## src/rtl/pc_pkg.sv

```systemverilog
// Shared defaults for the program counter: address width and reset vector.
package pc_pkg;

  localparam int unsigned PC_XLEN_DEFAULT = 32;
  localparam logic [31:0] PC_RESET_VECTOR_DEFAULT = 32'h0000_0000;

endpackage : pc_pkg

```

## src/rtl/pc.sv

```systemverilog
// Program counter: one XLEN-bit register that loads the externally computed
// next address every cycle and returns to RESET_VECTOR asynchronously.
module pc
  import pc_pkg::*;
#(
  parameter int unsigned XLEN = PC_XLEN_DEFAULT,
  parameter logic [XLEN-1:0] RESET_VECTOR = XLEN'(PC_RESET_VECTOR_DEFAULT)
) (
  input  logic            clk,
  input  logic            rst_n,
  input  logic [XLEN-1:0] pc_next,
  output logic [XLEN-1:0] pc_out
);

  logic [XLEN-1:0] pc_q;

  // PC register: verbatim load of pc_next, no enable, no alignment.
  always_ff @(posedge clk or negedge rst_n) begin
    if (!rst_n) begin
      pc_q <= RESET_VECTOR;
    end else begin
      pc_q <= pc_next;
    end
  end

  assign pc_out = pc_q;

endmodule : pc

```

## config.mk

```make
export PLATFORM = ihp-sg13g2
export DESIGN_NAME = pc
export DESIGN_NICKNAME = d
export VERILOG_FILES = /design/src/rtl/pc_pkg.sv /design/src/rtl/pc.sv
export SDC_FILE = /design/constraint.sdc
export NUM_CORES = 1
export LEC_CHECK = 0
export ABC_AREA = 1
export BUFFER_PORTS_ARGS = -buffer_cell sg13g2_buf_2
export CAP_MARGIN = 20
export CORE_UTILIZATION = 40
export DETAILED_ROUTE_END_ITERATION = 8
export PLACE_DENSITY = 0.85
export SLEW_MARGIN = 0
export SYNTH_ARGS = -nofsm -noshare
export SYNTH_HDL_FRONTEND = slang
export SYNTH_SLANG_ARGS = --single-unit
```

## constraint.sdc

```tcl
create_clock -name clk -period 0.8 [get_ports clk]
set_clock_uncertainty 0.15 [all_clocks]
set_input_delay 0.16 -clock clk [delete_from_list [all_inputs] [get_ports clk]]
set_output_delay 0.16 -clock clk [all_outputs]
set_load 0.05 [all_outputs]
```

## Word-level counts from Yosys, hierarchy flattened

Cells that the tools add are included.

| storage, ports and cells | value |
|---|---|
| bits of input ports | 34 |
| register bits after elaboration | 32 |
| word-level logic and storage cells | 1 |

## Logic depth before layout (Yosys ltp)

| logic depth | value |
|---|---|
| depth in word-level cells | 0 |
| depth in mapped cells | 0 |
| depth with buffers taken out | 0 |

## Worst setup path after synthesis

No wires, ideal clock.

| timing | value |
|---|---|
| path kind | reg2out |
| start point | reg pc_q[0], in the netlist pc_out[0] |
| end point | out pc_out[0] |
| stages on the path, launching flop included | 1 |
| slack | 0.204 ns |
| arrival | 0.286 ns |
| cell sequence | dfrbpq_1 |

RTL lines:

| what | RTL line | RTL |
|---|---|---|
| start, declared | pc.sv:15 | `logic [XLEN-1:0] pc_q;` |
| start signal, assigned | pc.sv:22 | `pc_q <= pc_next;` |
| end, declared | pc.sv:12 | `output logic [XLEN-1:0] pc_out` |

No word-level cell between the ends.

## Final worst setup path

| timing | value |
|---|---|
| start point | reg pc_q[1], in the netlist pc_out[1] |
| end point | out pc_out[1] |

No word-level cell between the ends.

==> results.sh <==
export IMPL_cpLargestDelayFamily="flip-flops"
export IMPL_pin_count=66
export IMPL_ir_worst_vdd_mv=6.49
export IMPL_dpl_hpwl_mm=2.87
export IMPL_antenna_found_initial=0
export IMPL_drt_vias_per_instance=5.27
export IMPL_wirelength_mm=5.73
export IMPL_clk_pin_slew_ns=0.06
export IMPL_rsz0062_at_grt="yes"
export IMPL_grt_pass1_wl_mm=7.30
export IMPL_pre_cts_slack_ns=0.112
export IMPL_die_h_um=97.6
export IMPL_vias=759
export IMPL_drc=0
export IMPL_dp_cells=101
export IMPL_post_synth_num_cell_types=1
export IMPL_ys_seq_area_share_pct=100
export IMPL_nNetsFinal=180
export IMPL_cp_start_kind="flop"
export IMPL_fill_cells=84
export IMPL_dr_pass1_iters=4
export IMPL_cts_sinks=32
export IMPL_p_seq_share_pct=66.6
export IMPL_grt_pass1_vias=815
export IMPL_syn_area_um2=1570
export IMPL_critPathCaptureType="output port"
export IMPL_worst_path_buf_inv=1
export IMPL_gp_congestion=0.513
export IMPL_drive_gt1_share_pct=72.9
export IMPL_io_buffers=65
export IMPL_synth_xor_area_share_pct=0
export IMPL_p_clk_share_pct=18.5
export IMPL_timing_final_crit_period_ns=0.877
export IMPL_die_w_um=97.6
export IMPL_setup_violations=32
export IMPL_fmax_mhz=1140
export IMPL_slowest_stage="dfrbpq_1"
export IMPL_postSynthNetCount=66
export IMPL_root_buffer="buf_2"
export IMPL_ant_nets=0
export IMPL_syn_inst=32
export IMPL_multiInputGateArea_um2=0
export IMPL_run_status="finished, violations left"
export IMPL_cts_tree="built"
export IMPL_slew_violations=0
export IMPL_fin_cells=144
export IMPL_hold_viol=0
export IMPL_setup_slack_ns=-0.0772
export IMPL_fp_row_count=16
export IMPL_wl_metal4_um=36
export IMPL_p_int_w=0.00272
export IMPL_max_slew_margin_pct=96.3
export IMPL_grt_max_degree=9
export IMPL_required_ns=0.49
export IMPL_worstSetupPathType="flop to output port"
export IMPL_grtUsageTotal_pct=7.98
export IMPL_violations="setup timing"
export IMPL_swShare_pct=19.4
export IMPL_cts_path_max_buffers=2
export IMPL_cp_cell_sequence="buf_8"
export IMPL_multi_input_cells=0
export IMPL_numCtsBuffers=9
export IMPL_wl_per_cell_um=39.8
export IMPL_cap_violations=0
export IMPL_ys_ff_latch=32
export IMPL_worst_slew_pin_slew_ns=0.0923
export IMPL_grt_overflow_total=0
export IMPL_yosys_warnings=1
export IMPL_cp_max_fo=1
export IMPL_slowest_delay_ns=0.22
export IMPL_synthMuxAreaShare_pct=0
export IMPL_start_util_pct=41.9
export IMPL_core_um2=3740
export IMPL_nWellTaps=0
export IMPL_drtIter0Drc=30
export IMPL_power_leakage_nw=76.5
export IMPL_wl_metal3_mm=2.27
export IMPL_period_share_pct=110
export IMPL_min_path_type="input port to async pin"
export IMPL_largest_register_ffs=32
export IMPL_syn_avg_cell_area_um2=49.0
export IMPL_synthSimpleGateAreaFrac_pct=0
export IMPL_switching_power_w=0.000654
export IMPL_die_area_um2=9530
export IMPL_p_comb_share_pct=15.0
export IMPL_num_antenna_cells=0
export IMPL_fanout_violations=0
export IMPL_worstPathArrival_ns=0.57
export IMPL_cellPowerDensity_nw_per_um2=1000
export IMPL_ctsHtreeMaxLevel=3
export IMPL_syn_to_final_growth_pct=114
export IMPL_metal2_length_mm=3.42
export IMPL_synth_compound_area_share_pct=0
[power by group through the flow]
stage	clock network (W)	registers (W)	logic [W]
4_1_cts	0.000546	0.00222	0.000487
5_1_grt	0.000679	0.00225	0.000522
3_5_place_dp	0	0.00222	0.000278
3_3_place_gp	0	0.00222	0.000276
6_report	0.000622	0.00224	0.000504
2_1_floorplan	0	0.00235	0
[stage by stage]
step / TNS [ns] / hold WS (ns) / total power (W) / util (%) / cell area, um^2
after floorplan: 0 / 0.0422 / 0.00235 / - / 1570
after detailed placement: 0 / 0.101 / 0.00249 / 59.0 / 2210
final: -1.24 / 0.130 / 0.00337 / 89.7 / 3360
after global routing: -2.58 / 0.130 / 0.00345 / 89.7 / 3360
after CTS: -0.771 / 0.117 / 0.00325 / 88.8 / 3320
after global placement: 0 / 0.101 / 0.00249 / 59.0 / 2210
[timing repair]
item | in CTS | in global routing
endpoints found under the setup margin | 32 | 32
gates resized for setup | 71 | 20
endpoints found under the hold margin | 33 | 0
setup buffers | 0 | 0
pin swaps | 0 | 0
hold buffers | 34 | 0
[routing by layer]
layer | up-vias | part of all wire (%) | GRT usage [%]
Metal2 | 397 | 60 | 23.4
Metal4 | 0 | 0.63 | 0
Metal3 | 10 | 40 | 10.3
Metal5 | - | 0 | 0
Metal1 | 352 | - | -
[worst max-delay path by stage]
stage / start / endpoint / cells after the start
after floorplan: pc_out[0]$_DFF_PN0_ / pc_out[0] / 0
after global placement: rst_n / pc_out[13]$_DFF_PN0_ / 2
after detailed placement: rst_n / pc_out[6]$_DFF_PN0_ / 2
after CTS: pc_out[25]$_DFF_PN0_ / pc_out[25] / 1
after global routing: pc_out[1]$_DFF_PN0_ / pc_out[1] / 1
final: pc_out[1]$_DFF_PN0_ / pc_out[1] / 1
[cell usage after synthesis]
cell	n	area [um^2]
dfrbpq_1	32	1570
[cell families after synthesis]
| kind of cell | Yosys count |
|---|---|
| flops | 32 |
[layout by cell type (no fill, tap or decap)]
cell	instances
buf_8	32
buf_4	3
buf_2	43
dfrbpq_2	27
dfrbpq_1	5
dlygate4sd3_1	34
[area by class of cell]
cell class	count	area, um^2	share of cell area, %
flip-flops and latches	32	1620	48.1
clock buffers	9	81.6	2.43
repair buffers	103	1660	49.5
(Power assumes the default switching activity.)
